`src/rtl/ps2_dir_decoder.sv`:
```
// PS/2 receiver + make/break decoder steering the sprite direction; optional extended arrow keys via PS2_ARROW_EN.
// Latency: outputs update one clk after the stop-bit sampling event; the inputs carry ~2+FILTER_LEN cycles of conditioning delay.
// Backpressure: none; the PS/2 device is free-running and every byte is handled on arrival.
module ps2_dir_decoder #(
    parameter int FILTER_LEN  = 8,
    parameter int TIMEOUT_CYC = 20000
) (
    input  logic       clk,
    input  logic       rst,
    input  logic       ps2_clk_i,
    input  logic       ps2_data_i,
    output logic [7:0] scan_code_o,
    output logic       code_valid_o,
    output logic       frame_err_o,
    output logic       move_en_o,
    output logic [1:0] direct_o
);
    localparam int FW = $clog2(FILTER_LEN + 1);
    localparam int TW = $clog2(TIMEOUT_CYC + 1);

    typedef enum logic [1:0] {IDLE, DATA, PARITY, STOP} state_t;

    logic [1:0]    clk_sync, dat_sync;
    logic          filt_clk, filt_prev;
    logic [FW-1:0] filt_cnt;
    logic          sample_evt, ps2_dat;

    state_t        state, state_nxt;
    logic [7:0]    shift_q, shift_nxt;
    logic [2:0]    bit_cnt, bit_cnt_nxt;
    logic          par_q, par_nxt;
    logic [TW-1:0] tmo_cnt;
    logic          good, err;

    logic          ext_q, brk_q;
    logic [3:0]    held, held_nxt;
    logic          map_hit;
    logic [1:0]    map_dir, dir_nxt;

    // Synchronisers idle high so reset does not fake a falling edge.
    always_ff @(posedge clk or negedge rst) begin
        if (!rst) begin
            clk_sync  <= 2'b11;
            dat_sync  <= 2'b11;
            filt_clk  <= 1'b1;
            filt_prev <= 1'b1;
            filt_cnt  <= '0;
        end else begin
            clk_sync  <= {clk_sync[0], ps2_clk_i};
            dat_sync  <= {dat_sync[0], ps2_data_i};
            filt_prev <= filt_clk;
            if (clk_sync[1] == filt_clk) begin
                filt_cnt <= '0;
            end else if (filt_cnt == FW'(FILTER_LEN - 1)) begin
                filt_clk <= ~filt_clk;
                filt_cnt <= '0;
            end else begin
                filt_cnt <= filt_cnt + FW'(1);
            end
        end
    end

    assign sample_evt = filt_prev & ~filt_clk;
    assign ps2_dat    = dat_sync[1];

    always_comb begin
        state_nxt   = state;
        shift_nxt   = shift_q;
        bit_cnt_nxt = bit_cnt;
        par_nxt     = par_q;
        good        = 1'b0;
        err         = 1'b0;
        if (sample_evt) begin
            case (state)
                IDLE: if (!ps2_dat) begin
                    state_nxt   = DATA;
                    bit_cnt_nxt = '0;
                end
                DATA: begin
                    shift_nxt   = {ps2_dat, shift_q[7:1]};
                    bit_cnt_nxt = bit_cnt + 3'd1;
                    if (bit_cnt == 3'd7) state_nxt = PARITY;
                end
                PARITY: begin
                    par_nxt   = ps2_dat;
                    state_nxt = STOP;
                end
                STOP: begin
                    if (ps2_dat && (^{shift_q, par_q})) good = 1'b1;
                    else                               err  = 1'b1;
                    state_nxt = IDLE;
                end
                default: state_nxt = IDLE;
            endcase
        end else if (state != IDLE && tmo_cnt == TW'(TIMEOUT_CYC - 1)) begin
            // A sampling event in the same cycle takes the branch above instead.
            state_nxt = IDLE;
            err       = 1'b1;
        end
    end

    always_ff @(posedge clk or negedge rst) begin
        if (!rst) begin
            state   <= IDLE;
            shift_q <= '0;
            bit_cnt <= '0;
            par_q   <= 1'b0;
            tmo_cnt <= '0;
        end else begin
            state   <= state_nxt;
            shift_q <= shift_nxt;
            bit_cnt <= bit_cnt_nxt;
            par_q   <= par_nxt;
            if (sample_evt || state_nxt == IDLE) tmo_cnt <= '0;
            else                                 tmo_cnt <= tmo_cnt + TW'(1);
        end
    end

    // Key map; index order matches the direct_o encoding.
    always_comb begin
        map_hit = 1'b0;
        map_dir = 2'd0;
        if (!ext_q) begin
            case (shift_q)
                8'h1D:   begin map_hit = 1'b1; map_dir = 2'd0; end
                8'h1B:   begin map_hit = 1'b1; map_dir = 2'd1; end
                8'h1C:   begin map_hit = 1'b1; map_dir = 2'd2; end
                8'h23:   begin map_hit = 1'b1; map_dir = 2'd3; end
                default: map_hit = 1'b0;
            endcase
        end else begin
`ifdef PS2_ARROW_EN
            case (shift_q)
                8'h75:   begin map_hit = 1'b1; map_dir = 2'd0; end
                8'h72:   begin map_hit = 1'b1; map_dir = 2'd1; end
                8'h6B:   begin map_hit = 1'b1; map_dir = 2'd2; end
                8'h74:   begin map_hit = 1'b1; map_dir = 2'd3; end
                default: map_hit = 1'b0;
            endcase
`else
            map_hit = 1'b0;
`endif
        end
    end

    always_comb begin
        held_nxt = held;
        dir_nxt  = direct_o;
        if (good && shift_q != 8'hE0 && shift_q != 8'hF0 && map_hit) begin
            if (brk_q) begin
                held_nxt[map_dir] = 1'b0;
                // Releasing the active key falls back to the lowest-index key still down.
                if (map_dir == direct_o) begin
                    for (int i = 3; i >= 0; i--) begin
                        if (held_nxt[i]) dir_nxt = 2'(i);
                    end
                end
            end else begin
                held_nxt[map_dir] = 1'b1;
                dir_nxt           = map_dir;
            end
        end
    end

    always_ff @(posedge clk or negedge rst) begin
        if (!rst) begin
            scan_code_o  <= '0;
            code_valid_o <= 1'b0;
            frame_err_o  <= 1'b0;
            move_en_o    <= 1'b0;
            direct_o     <= 2'd0;
            held         <= '0;
            ext_q        <= 1'b0;
            brk_q        <= 1'b0;
        end else begin
            code_valid_o <= good;
            frame_err_o  <= err;
            held         <= held_nxt;
            direct_o     <= dir_nxt;
            move_en_o    <= |held_nxt;
            if (good) begin
                scan_code_o <= shift_q;
                if (shift_q == 8'hE0) begin
                    ext_q <= 1'b1;
                end else if (shift_q == 8'hF0) begin
                    brk_q <= 1'b1;
                end else begin
                    ext_q <= 1'b0;
                    brk_q <= 1'b0;
                end
            end
        end
    end
endmodule

```
`config.mk`:
```
export PLATFORM = ihp-sg13g2
export DESIGN_NAME = ps2_dir_decoder
export DESIGN_NICKNAME = d
export VERILOG_FILES = /design/src/rtl/ps2_dir_decoder.sv
export SDC_FILE = /design/constraint.sdc
export NUM_CORES = 1
export LEC_CHECK = 0
export BUFFER_PORTS_ARGS = -buffer_cell sg13g2_buf_2
export CAP_MARGIN = 20
export CORE_MARGIN = 20
export CORE_UTILIZATION = 40
export DETAILED_ROUTE_END_ITERATION = 6
export RECOVER_POWER = 25
export SLEW_MARGIN = 0
export SYNTH_ARGS = -nofsm -noshare
export SYNTH_HDL_FRONTEND = slang
export SYNTH_SLANG_ARGS = --single-unit
```
`constraint.sdc`:
```
create_clock -name clk -period 2 [get_ports clk]
set_input_delay 0.4 -clock clk [delete_from_list [all_inputs] [get_ports clk]]
set_output_delay 0.4 -clock clk [all_outputs]
set_load 0.02 [all_outputs]
```
* Word level (Yosys, flattened, before mapping)
Index checks and enable logic that the tools add are counted.
** Operators by class
- $add $sub $neg :: 3
- $lt $le $gt $ge :: 2
- Multiplexer cells :: 34
- Reductions and logical operators :: 21
- Eq/ne operators :: 20
- Bitwise gates (word level) :: 7
** Operator list (number)
- 8-bit by 5-bit equality test with 1-bit output, second input constant :: 3
- 2-bit 2-to-1 mux :: 11
- 8-bit equality test, second input constant :: 2
- 4-bit 2-to-1 mux :: 4
- 8-bit inequality test, second input constant :: 2
- 15-bit by 1-bit adder with 15-bit output, second input constant :: 1
- 15-bit equality test, second input constant :: 1
- 15-bit 2-to-1 mux :: 1
- 1-bit 2-to-1 mux :: 13
- 2-bit AND reduction :: 5
- 9-bit parity :: 1
- 8-bit by 6-bit equality test with 1-bit output, second input constant :: 1
- 2-bit case mux with 4 select lines :: 1
- 4-bit OR reduction :: 2
- 1-bit logical AND :: 6
- 2-bit case mux with 3 select lines :: 1
- 3-bit case mux with 2 select lines :: 1
- 3-bit AND reduction :: 2
- 5-bit by 1-bit inequality test with 1-bit output, second input constant :: 1
- 4-bit by 1-bit adder with 4-bit output, second input constant :: 1
- 4-bit bitwise AND :: 1
- 2-bit equality test, second input constant :: 2
- 4-bit by 3-bit equality test with 1-bit output, second input constant :: 1
- 2-bit logical NOT :: 2
- other kinds (17) :: 21
** Word-level totals
- Output and inout port bits :: 13
- Input bits :: 4
- Bits in registers :: 58
- Logic and storage cells :: 105

* Logic depth before layout (Yosys ltp)
Gate-level depths: netlist (run 1).
- Word-level depth :: 15
- Mapped depth :: 8
- Gate-level depth less buffers :: 8

* Worst setup path before layout (run 1)
No wires, ideal clock.
- Path kind :: register -> register
- Start point :: register shift_q[4]
- End point :: register move_en_o
- Library setup time :: 0.124 ns
- Stages on the path, launching flop included :: 9
- Buffers on the path :: 1
- Required time :: 1.876 ns
- Period minus slack after synthesis :: 1.468 ns
- Slack :: 0.532 ns
- Arrival :: 1.344 ns
- Path through :: dfrbpq_1 -> buf_16 -> nand3b_1 -> nor4_1 -> a21o_1 -> nand4_1 -> nor3_1 -> mux2_1 -> or4_1
** On the way
- Cells in the longest elaborated chain, start to end :: 12
- Elaborated cells between the ends (all ways) :: 30
- Classes of those cells :: 2 x order compare; 6 x eq/ne; 11 x mux; 3 x bitwise; 8 x reduce/logical
** Ends and longest elaborated chain
- from (decl) :: line 29 : logic [7:0] shift_q, shift_nxt;
- from (signal assigned) :: line 111 : shift_q <= shift_nxt;
- 8-bit by 6-bit equality test with 1-bit output or 8-bit by 5-bit equality test with 1-bit output (tied branches) :: line 124 : case (shift_q)
- 2-bit case mux with 3 select lines :: line 124
- 2-bit 2-to-1 mux :: line 123 : if (!ext_q) begin
- 2-bit by 3-bit less-than comparator with 1-bit output (implied by the code) or 2-bit by 1-bit >= comparator with 1-bit output (tied branches) :: line 151, 159
- 1-bit logical AND (implied by the code) :: line 151, 159
- 1-bit 2-to-1 mux (implied by the code) :: line 151, 159
- 1-bit demux with 2-bit select :: line 151, 159
- 4-bit NOT (no source line)
- 4-bit bitwise AND (no source line)
- 4-bit 2-to-1 mux :: line 150 : if (brk_q) begin
- 4-bit 2-to-1 mux * :: line 149 : if (good && shift_q != 8'hE0 && shift_q != 8'hF0 && map_hit) begin
- net held_nxt[2] :: line 36 : logic [3:0] held, held_nxt;
- 4-bit OR reduction * :: line 180 : move_en_o <= |held_nxt;
- to (signal assigned) :: line 180
- to (decl) :: line 15 : output logic move_en_o,
The timed path passes the listed nets; every way through them passes the cells marked *.
A chain may end at the register's enable or synchronous reset.

* Worst setup path after layout (run 1)
- Start point :: register shift_q[3]
- End point :: register move_en_o
Same word-level chain as after synthesis.

==> flow_summary.json, run 1 <==
{
  "run_status": "complete, but fails checks",
  "failing_checks": "fanout limit",
  "finalClockSkew_ns": 0.004205,
  "setup_total_negative_slack_ns": 0,
  "maxCapViolations": 0,
  "ff_latch_area_mm2": 0.002841,
  "post-route-min-period_ns": 1.590,
  "drt_pass1_iterations": 4,
  "maximum_resistive_drop_on_vdd_v": 0.004384,
  "cp-startpoint": "shift_q[3]",
  "ctsRootBufferMaster": "sg13g2_buf_4",
  "numCtsBuffers": 17,
  "critical_path_maximum_fanout": 6,
  "cts_sinks": 58,
  "die_width_um": 150.8,
  "synth_simple_gate_area_frac": 0.1715,
  "post-dp-hpwl_um": 4905,
  "metal3WireLength_um": 2902,
  "post_cts.repair.setup_buffers": 0,
  "worst_r2r_endpoint": "move_en_o",
  "holdCritPathClass": "primary input to flip-flop",
  "buffer_ports.inserted": 16,
  "final_layout_size_suffix_gt1_frac": 0.1296,
  "endpoint_kind": "flip-flop",
  "drt-total-wl_um": 6640,
  "xor_and_xnor_fraction_of_the_mapped_netlist_area": 0.07985,
  "clock_tree_from_tritoncts": "done",
  "fraction_of_the_mapped_netlist_area_in_compound_gates": 0.05987,
  "post_drt_wl_per_cell_um": 22.06,
  "fill_cells": 688,
  "clock_tree.htree_level_count": 4,
  "clock_insertion_delay_at_the_later_pin_of_the_skew_report_ns": 0.33,
  "floorplan.die_area_mm2": 0.02273,
  "fanout_violations": 1,
  "timing.rr.start": "shift_q[3]",
  "routed.top_layer": "Metal4",
  "worst_path_max_delay_cell": "sg13g2_dfrbpq_1",
  "routed-via-count": 1789,
  "synth.ff_latch_count": 58,
  "post-route-period-util": 0.7951,
  "synth-seq-area-share": 0.5789,
  "timing.reg2reg.setup_slack_ns": 0.41,
  "number_of_cell_rows": 28,
  "synth_top_area_frac": 0.5789,
  "antenna_violations_before_repair": 0,
  "slew_violations": 0,
  "synth.largest_area_cell": "sg13g2_dfrbpq_1",
  "path_clk_slew_ns": 0.03,
  "floorplan.initialDensity": 0.4200,
  "drc": 0,
  "initialDrtViolationCount": 119,
  "timing.slew.headroom": 0.8861,
  "setup_viol_count_final": 0,
  "synth.distinct_cells": 31,
  "p_leak_nw": 411.3,
  "worst_path_largest_cell_delay_ns": 0.24,
  "crit_chain": "nand3b_1 > nor4_1 > a21o_1 > nand4_1 > nor3_1 > mux2_1 > or4_1",
  "place_congestion": 0.4708,
  "area_growth_pct": 12.53,
  "endpoint_of_the_most_critical_setup_path": "move_en_o",
  "antenna_cells": 0,
  "synthMuxAreaShare": 0.07911,
  "multi_input_area_mm2": 0.001916,
  "timing.critical_path.from_type": "flip-flop",
  "core_region_area_mm2": 0.01168,
  "max_clock_freq_mhz": 628.9,
  "cts_max_path_buffers": 2,
  "synthesis.area_mm2": 0.004908,
  "grt-ovfl-total": 0,
  "grt_pass1_wl_um": 10950,
  "grt_setup_unrepaired": "false",
  "power_density_mw_per_mm2": 530.7,
  "synthTopCellsByArea": "sg13g2_dfrbpq_1 (58%), sg13g2_mux2_1 (6.3%), sg13g2_xnor2_1 (5.6%)",
  "holdWs_ns": 0.1715,
  "metal4_wirelength_um": 39,
  "tightestPinTransition_ns": 0.2856,
  "timing_worst_setup_path_type": "flip-flop to flip-flop",
  "ys.flop_type": "sg13g2_dfrbpq_1",
  "cts_resized": 0,
  "drt.antenna.violating_nets": 0,
  "worst_ep_arrival_time_ns": 1.80,
  "finalNetCount": 301,
  "r2r.worst_path.cells": 7,
  "largest_family_of_logic_cells_by_synthesized_area": "simple AND/OR/NAND/NOR gates",
  "nWellTaps": 0,
  "chipHeight_um": 150.8,
  "number_of_standard_cells_after_synthesis": 250,
  "grt_util_all_layers": 0.04444,
  "route.detailed.vias_per_inst": 5.944,
  "required_ns": 2.21,
  "mappedNetlistNets": 254,
  "io_pins": 17,
  "number_of_global_route_vias_before_repair": 1894,
  "hold_buffers": 0,
  "synthesis.area_per_instance_um2": 19.63,
  "yosys_warnings": 1,
  "hold_viol": 0,
  "grt_max_degree": 17,
  "detail_route.wirelength.metal2_um": 3698
}
-- metal layers --
metal   up-vias  GRT usage
Metal2      781     0.1098
Metal4        0          0
Metal5        -          0
Metal3       10    0.07221
Metal1      998          -
-- cell families (layout without fill, tap and decap cells) --
group,Yosys count,count (layout)
buf+inv,18,69
xor+xnor,27,27
flops,58,58
simple gates,97,97
mux,21,21
compound gates,29,29
-- Yosys cell counts, types with 3 or more instances --
cell type        number
sg13g2_dfrbpq_1      58
sg13g2_nor2_1        30
sg13g2_nand2_1       21
sg13g2_xnor2_1       19
sg13g2_mux2_1        17
sg13g2_o21ai_1       17
sg13g2_inv_1         11
sg13g2_nand3_1        8
sg13g2_xor2_1         8
sg13g2_nand2b_1       6
sg13g2_nor3_1         5
sg13g2_nor4_1         5
sg13g2_a21oi_1        4
sg13g2_and2_1         4
sg13g2_buf_1          4
sg13g2_mux2_2         4
sg13g2_nor2b_1        4
sg13g2_a21o_1         3
sg13g2_nand4_1        3
sg13g2_or2_1          3
-- power by group --
| group | total, mW | switching [mW] | internal [mW] |
|---|---|---|---|
| Sequential | 1.76 | 0.0612 | 1.70 |
| Clock | 0.939 | 0.329 | 0.610 |
| Combinational | 0.233 | 0.135 | 0.0980 |
-- final cells by class --
type | count | area share
Inverter | 12 | 0.01216
Timing Repair Buffer | 34 | 0.04961
Multi-Input combinational cell | 174 | 0.3469
Clock buffer | 17 | 0.07096
Clock inverter | 6 | 0.005913
Sequential cell | 58 | 0.5145
-- through the flow --
stage	util	total power, mW	instance area [um^2]	std cells	setup slack, ns
global placement	0.4365	2.002	5100	278	0.4085
floorplan	-	1.940	4908	250	0.5317
CTS	0.4728	2.951	5525	301	0.4107
detailed placement	0.4365	2.009	5100	278	0.4147
finish	0.4727	2.931	5523	301	0.4098
global route	0.4727	3.036	5523	301	0.2874
-- worst max-delay path, delay by kind of cell, from the launching register on --
kind | cells | cell delay (ns)
compound gates | 1 | 0.11
simple gates | 5 | 0.92
flops | 1 | 0.24
mux | 1 | 0.20
-- state kept, by name, indices dropped and copies added, names as in the netlist --
name / flops
shift_q: 8
frame_err_o: 1
direct_o: 2
scan_code_o: 8
held: 4
par_q: 1
code_valid_o: 1
filt_cnt: 4
filt_prev: 1
ext_q: 1
clk_sync: 2
tmo_cnt: 15
bit_cnt: 3
brk_q: 1
dat_sync: 2
filt_clk: 1
move_en_o: 1
state: 2
-- worst min path at each step --
stage / startpoint / endpoint / slack (ns) / depth (start not counted)
finish: ps2_clk_i / clk_sync[0] / 0.17 / 2
global route: ps2_clk_i / clk_sync[0] / 0.14 / 2
CTS: ps2_clk_i / clk_sync[0] / 0.16 / 2
detailed placement: dat_sync[0] / dat_sync[1] / 0.19 / 0
global placement: clk_sync[0] / clk_sync[1] / 0.18 / 0
floorplan: clk_sync[0] / clk_sync[1] / 0.18 / 0
-- layout by cell type (no fill, tap or decap), types with 4 or more instances in the layout --
cell type and instances:
sg13g2_nor3_1 5, sg13g2_nor2_1 30, sg13g2_a21oi_1 4, sg13g2_nor4_1 5, sg13g2_mux2_2 4, sg13g2_xor2_1 8, sg13g2_nand2_1 21, sg13g2_mux2_1 17
sg13g2_and2_1 4, sg13g2_buf_1 19, sg13g2_buf_2 15, sg13g2_inv_1 17, sg13g2_nor2b_1 4, sg13g2_nand3_1 8, sg13g2_o21ai_1 17, sg13g2_nand2b_1 6
sg13g2_buf_8 16, sg13g2_dfrbpq_1 58, sg13g2_xnor2_1 19
Note: power is estimated with default switching activity, not from simulation.
==> inputs of run 2 (changes only) <==
--- a/config.mk
+++ b/config.mk
@@ -5,6 +5,7 @@
 export SDC_FILE = /design/constraint.sdc
 export NUM_CORES = 1
 export LEC_CHECK = 0
+export ABC_AREA = 1
 export BUFFER_PORTS_ARGS = -buffer_cell sg13g2_buf_2
 export CAP_MARGIN = 20
 export CORE_MARGIN = 20
==> constraint.sdc (replaced) <==
create_clock -name clk -period 1.4 [get_ports clk]
set_input_delay 0.28 -clock clk [delete_from_list [all_inputs] [get_ports clk]]
set_output_delay 0.28 -clock clk [all_outputs]
set_load 0.02 [all_outputs]
==> run 2 against run 1 <==
  * The flow finishes with violations (fanout limit, setup timing)
  * Area after synthesis increased by 2.3%
  * Cell count increased by 34%
  * Non-clock buffer count increased by 40
  * Highest routed layer unchanged
  * Clock-buffer cell count unchanged
==> flow_summary.json, run 2 <==
{
  "run_status": "complete, but fails checks",
  "failing_checks": "fanout limit, setup timing",
  "clock_tree.htree_level_count": 4,
  "hold_viol": 0,
  "ys_top_cells_by_count": "sg13g2_dfrbpq_1 (58), sg13g2_nand2_1 (44), sg13g2_nor2_1 (39)",
  "required_ns": 1.61,
  "clock_insertion_delay_at_the_later_pin_of_the_skew_report_ns": 0.33,
  "holdCritPathClass": "primary input to flip-flop",
  "endpoint_kind": "flip-flop",
  "post-route-cell-area_mm2": 0.006207,
  "drc": 0,
  "most_common_cell_after_layout_fill_and_taps_aside": "sg13g2_dfrbpq_1",
  "synthMostInstantiatedCell": "sg13g2_dfrbpq_1",
  "floorplan.die_area_mm2": 0.02311,
  "grt-ovfl-total": 0,
  "buffer_ports.inserted": 16,
  "numCtsBuffers": 17,
  "setup_total_negative_slack_ns": -0.009310,
  "core_region_area_mm2": 0.01184,
  "timing.slew.headroom": 0.9044,
  "hp-start": "ps2_clk_i",
  "reg.largest.list": "tmo_cnt (15), scan_code_o (8), shift_q (8)",
  "nWellTaps": 0,
  "synthTopCellsByArea": "sg13g2_dfrbpq_1 (57%), sg13g2_nand2_1 (6.4%), sg13g2_nor2_1 (5.6%)",
  "post-dp-hpwl_um": 5595,
  "drt-total-wl_um": 7782,
  "cts_sinks": 58,
  "critPathBufInv": 5,
  "finalNetCount": 404,
  "timing.reg2reg.setup_slack_ns": -0.007,
  "most-common-layout-cells": "sg13g2_dfrbpq_1 (50), sg13g2_buf_1 (48), sg13g2_inv_1 (42), sg13g2_nand2_1 (38), sg13g2_nor2_1 (29)",
  "critical_path_maximum_fanout": 5,
  "setup_viol_count_final": 2,
  "place_congestion": 0.4997,
  "crit_family": "simple AND/OR/NAND/NOR gates",
  "floorplan.initialDensity": 0.4240,
  "power_density_mw_per_mm2": 707.1,
  "grt_util_all_layers": 0.04849,
  "worst_path_largest_cell_delay_ns": 0.22,
  "ys.flop_type": "sg13g2_dfrbpq_1",
  "synth.ff_latch_count": 58,
  "finalClockSkew_ns": 0.004554,
  "synthesis.area_per_instance_um2": 16.09,
  "drt.antenna.violating_nets": 0,
  "worst_r2r_endpoint": "move_en_o",
  "synthesis.area_mm2": 0.005019,
  "chipHeight_um": 152.0,
  "io_pins": 17,
  "synth_top_area_frac": 0.5662,
  "max_clock_freq_mhz": 710.9,
  "number_of_cell_rows": 28,
  "number_of_global_route_vias_before_repair": 2300,
  "post_drt_wl_per_cell_um": 19.26,
  "timing.final.ws_setup_ns": -0.006745,
  "maximum_resistive_drop_on_vdd_v": 0.006612,
  "design_power_total_mw": 4.389,
  "synth-seq-area-share": 0.5662,
  "cts_max_path_buffers": 2,
  "min_delay_path_depth": 2,
  "worst_ep_arrival_time_ns": 1.62,
  "antenna_cells": 0,
  "timing.critical_path.from_type": "flip-flop",
  "antenna_violations_before_repair": 0,
  "detail_route.wirelength.metal2_um": 4214,
  "mappedNetlistNets": 316,
  "post-route-period-util": 1.005,
  "initialDrtViolationCount": 93,
  "grt_setup_unrepaired": "true",
  "worst_path_max_delay_cell": "sg13g2_dfrbpq_2",
  "r2r.worst_path.cells": 14,
  "preCtsSetupSlack_ns": -0.04524,
  "synth.distinct_cells": 26,
  "final_layout_size_suffix_gt1_frac": 0.2624,
  "die_width_um": 152.0,
  "p_leak_nw": 387.7,
  "fanout_violations": 1,
  "numPlacedInstances": 363,
  "metal4_wirelength_um": 237,
  "route.detailed.vias_per_inst": 5.636,
  "slew_violations": 0,
  "number_of_standard_cells_after_synthesis": 312,
  "metal3WireLength_um": 3331,
  "synth.largest_area_cell": "sg13g2_dfrbpq_1",
  "crit_chain": "buf_1 > nand2_2 > inv_1 > nand3_1 > buf_4 > nand2_2 > nand2_2 > buf_4 > nand2_2 > buf_1 > nand4_1 > nand2_2 > nor2_2 > nand2_1",
  "worst_path_most_repeated_cell": "sg13g2_nand2_2",
  "max_flop_register": "tmo_cnt",
  "timing_worst_setup_path_type": "flip-flop to flip-flop",
  "timing.rr.start": "shift_q[0]",
  "yosys_warnings": 1,
  "area_growth_pct": 23.68,
  "maxCapViolations": 0,
  "clock_tree_from_tritoncts": "done",
  "grt_pass1_wl_um": 12970,
  "layoutNonFillerInstCount": 404,
  "routed-via-count": 2277,
  "post_dp_cell_area_mm2": 0.005418,
  "largest_register_ff_count": 15,
  "tightestPinTransition_ns": 0.2396,
  "ctsRootBufferMaster": "sg13g2_buf_4",
  "path_clk_slew_ns": 0.03,
  "drt_pass1_iterations": 4,
  "post-route-min-period_ns": 1.407,
  "hold_path_end": "clk_sync[0]",
  "grt_max_degree": 17
}
## run 2: cell count changes after synthesis, sizes merged, moves of 7 or more
cell,change
nand2,+34
inv,+32
mux2,-21
nor3,+18
xnor2,-15
nor2,+12
a21oi,+11
nand3,+7
## run 2: how the worst max path moves through the flow
stage,startpoint,to,cells past startpoint
after floorplan,tmo_cnt[0],tmo_cnt[14],15
after global placement,shift_q[0],direct_o[0],13
after detailed placement,shift_q[0],scan_code_o[4],12
after CTS,shift_q[0],scan_code_o[1],13
after global routing,shift_q[0],direct_o[0],13
final,shift_q[0],move_en_o,14
## run 2: power by group
part,switching (mW),internal [mW]
clock,0.472,0.871
combinational,0.296,0.183
sequential,0.0818,2.48
total,0.850,3.54
## run 2: cells by family after synthesis
kind of cell	Yosys count	share of synthesized area
AND/OR/NAND/NOR	157	0.2748
flip-flops	58	0.5662
buffers and inverters	49	0.06182
AO/OA/AOI/OAI	40	0.07411
XOR/XNOR	8	0.02314
## run 2: layout make-up
cell class / instances / area [um^2]
Inverter: 44 / 261.3
Sequential cell: 58 / 2856
Timing Repair Buffer: 74 / 702.2
Fill cell: 670 / 5630
Clock inverter: 6 / 32.66
Clock buffer: 17 / 391.9
Multi-Input combinational cell: 205 / 1963
## run 2: what timing repair did
item                                    CTS  global route
gates resized for setup                   9            40
endpoints found under the setup margin    9            27
hold endpoints to repair                  0             0
gates cloned                              0             0
hold buffers                              0             0
pin swaps                                 3            16
setup buffers                             6            12
## run 2: layer usage
| metal | track usage | part of all wire |
|---|---|---|
| Metal5 | 0 | 0 |
| Metal4 | 0 | 0.030 |
| Metal2 | 0.1195 | 0.54 |
| Metal3 | 0.07898 | 0.43 |
## run 2: metrics by stage
stage	hold slack (ns)	utilization
6_report	0.05661	0.5244
5_1_grt	0.02550	0.5244
4_1_cts	0.04326	0.5008
3_5_place_dp	0.1878	0.4577
3_3_place_gp	0.1847	0.4577
2_1_floorplan	0.1836	-
==> inputs of run 3 (changes only) <==
--- a/config.mk
+++ b/config.mk
@@ -16,3 +16,4 @@
 export SYNTH_ARGS = -nofsm -noshare
 export SYNTH_HDL_FRONTEND = slang
 export SYNTH_SLANG_ARGS = --single-unit
+export TNS_END_PERCENT = 20
==> run 3 against run 2 <==
  * Core utilization barely moved
  * Largest cell class unchanged
  * The run still ends with fanout limit, setup timing unresolved
  * Combinational power rose by 2%
  * Wire length rose by 1.2%
==> flow_summary.json, run 3 (synthesis results as in run 2) <==
{
  "route.detailed.vias_per_inst": 5.675,
  "p_leak_nw": 386.8,
  "combinationalPowerShare": 0.111,
  "clockPowerShare": 0.305,
  "maximum_resistive_drop_on_vdd_v": 0.006506,
  "design_power_total_mw": 4.407,
  "detail_route.wirelength.metal2_um": 4325,
  "grt-ovfl-total": 0,
  "fanout_violations": 1,
  "finalNetCount": 406,
  "max_flop_register": "tmo_cnt",
  "run_status": "complete, but fails checks",
  "antenna_cells": 0,
  "grt_util_all_layers": 0.04807,
  "drt-total-wl_um": 7872,
  "most_common_cell_after_layout_fill_and_taps_aside": "sg13g2_buf_1",
  "post_dp_cell_area_mm2": 0.005418,
  "tightestPinTransition_ns": 0.2345,
  "die_width_um": 152.0,
  "floorplan.die_area_mm2": 0.02311,
  "ctsRootBufferMaster": "sg13g2_buf_4",
  "clock_tree_from_tritoncts": "done",
  "pwr-share-seq": 0.584,
  "numPlacedInstances": 363,
  "place_congestion": 0.4997,
  "path_clk_slew_ns": 0.03,
  "layoutNonFillerInstCount": 406,
  "fill_cells": 665,
  "sw_frac_of_total": 0.1940,
  "failing_checks": "fanout limit, setup timing",
  "clock_tree.htree_level_count": 4,
  "holdCritPathClass": "primary input to flip-flop",
  "timing_worst_setup_path_type": "flip-flop to flip-flop",
  "initialDrtViolationCount": 133,
  "setup_viol_count_final": 3,
  "grt_pass1_wl_um": 12870,
  "preCtsSetupSlack_ns": -0.04524,
  "number_of_global_route_vias_before_repair": 2293,
  "post_drt_wl_per_cell_um": 19.39,
  "antenna_violations_before_repair": 0,
  "finalClockSkew_ns": 0.004307,
  "power.internal_mw": 3.552,
  "timing.slew.headroom": 0.9065,
  "required_ns": 1.61,
  "core_region_area_mm2": 0.01184,
  "worst_ep_arrival_time_ns": 1.64,
  "largest_register_ff_count": 15,
  "post-dp-hpwl_um": 5595,
  "reg.largest.list": "tmo_cnt (15), scan_code_o (8), shift_q (8)",
  "drc": 0,
  "cts_max_path_buffers": 2,
  "final_layout_size_suffix_gt1_frac": 0.2586,
  "metal3WireLength_um": 3408,
  "timing.critical_path.from_type": "flip-flop",
  "multi_input_area_mm2": 0.001974,
  "number_of_cell_rows": 28,
  "grt_setup_unrepaired": "true",
  "nWellTaps": 0,
  "maxCapViolations": 0,
  "most-common-layout-cells": "sg13g2_buf_1 (52), sg13g2_dfrbpq_1 (49), sg13g2_inv_1 (43), sg13g2_nand2_1 (35), sg13g2_nor2_1 (31)",
  "timing.final.ws_setup_ns": -0.02995,
  "max_clock_freq_mhz": 699.3,
  "slew_violations": 0,
  "ff_latch_area_mm2": 0.002858,
  "routed-via-count": 2304,
  "area_growth_pct": 23.72,
  "floorplan.initialDensity": 0.4240,
  "power_density_mw_per_mm2": 709.8,
  "clock_insertion_delay_at_the_later_pin_of_the_skew_report_ns": 0.33,
  "critical_path_maximum_fanout": 4,
  "post-route-period-util": 1.021,
  "hold_buffers": 0,
  "hold_viol": 0,
  "metal4_wirelength_um": 129,
  "post-route-min-period_ns": 1.430,
  "buffer_ports.inserted": 16,
  "post-route-cell-area_mm2": 0.006209,
  "final_core_utilization": 0.5245,
  "drt.antenna.violating_nets": 0,
  "cts_sinks": 58,
  "io_pins": 17,
  "numCtsBuffers": 17,
  "drt_pass1_iterations": 4,
  "grt_max_degree": 17,
  "chipHeight_um": 152.0,
  "total_switching_power_mw": 0.8552,
  "endpoint_kind": "flip-flop"
}
-- run 3: final timing paths --
path | start | to | slack, ns | cells after the start
max | shift_q[0] | direct_o[0] | -0.03 | 13
min | ps2_clk_i | clk_sync[0] | 0.06 | 2
max reg2reg | shift_q[0] | direct_o[0] | -0.03 | 13
min reg2reg | clk_sync[0] | clk_sync[1] | 0.19 | 0
max in group asynchronous | rst | ext_q | 0.64 | 3
min in group asynchronous | rst | dat_sync[1] | 0.25 | 1
-- run 3: power groups by stage --
stage | logic, mW | clock network (mW) | registers [mW]
after global routing | 0.560 | 1.44 | 2.59
after detailed placement | 0.448 | 0 | 2.58
final | 0.491 | 1.34 | 2.57
after floorplan | 0.344 | 0 | 2.56
after global placement | 0.439 | 0 | 2.57
after CTS | 0.460 | 1.37 | 2.56
-- run 3: cell type report --
type                    count  share of cell area
clock buffers              17             0.06312
inverters                  44             0.04179
repair buffers             76              0.1116
multi-input cells         205              0.3179
flip-flops and latches     58              0.4603
clock inverters             6            0.005260
-- run 3: stage by stage --
step | setup TNS, ns | hold WS (ns)
global placement | 0 | 0.1847
global route | -0.6786 | 0.02550
finish | -0.03193 | 0.05686
floorplan | 0 | 0.1836
detailed placement | -0.2506 | 0.1878
CTS | 0 | 0.04326
-- run 3: what timing repair did --
| item | CTS | global route |
|---|---|---|
| pin swaps | 4 | 19 |
| gates cloned | 0 | 0 |
| gates resized for setup | 9 | 39 |
| setup buffers | 5 | 15 |
| setup endpoints to repair | 9 | 25 |
-- run 3: worst max-delay path, cell delays in order (launching register included) --
cell	delay, ns
sg13g2_dfrbpq_2	0.22
sg13g2_buf_1	0.10
sg13g2_nand2_1	0.09
sg13g2_inv_1	0.05
sg13g2_nand3_1	0.10
sg13g2_buf_4	0.11
sg13g2_nand2_2	0.04
sg13g2_nand2_2	0.08
sg13g2_o21ai_1	0.16
sg13g2_buf_1	0.12
sg13g2_o21ai_1	0.06
sg13g2_o21ai_1	0.05
sg13g2_nand3_1	0.10
sg13g2_nand2_1	0.04
-- run 3: metal layers --
layer,global-route usage,part of all wire,vias to the layer above
Metal3,0.07913,0.43,37
Metal5,0,0.0011,-
Metal4,0,0.016,4
Metal2,0.1174,0.55,1012
Metal1,-,-,1251
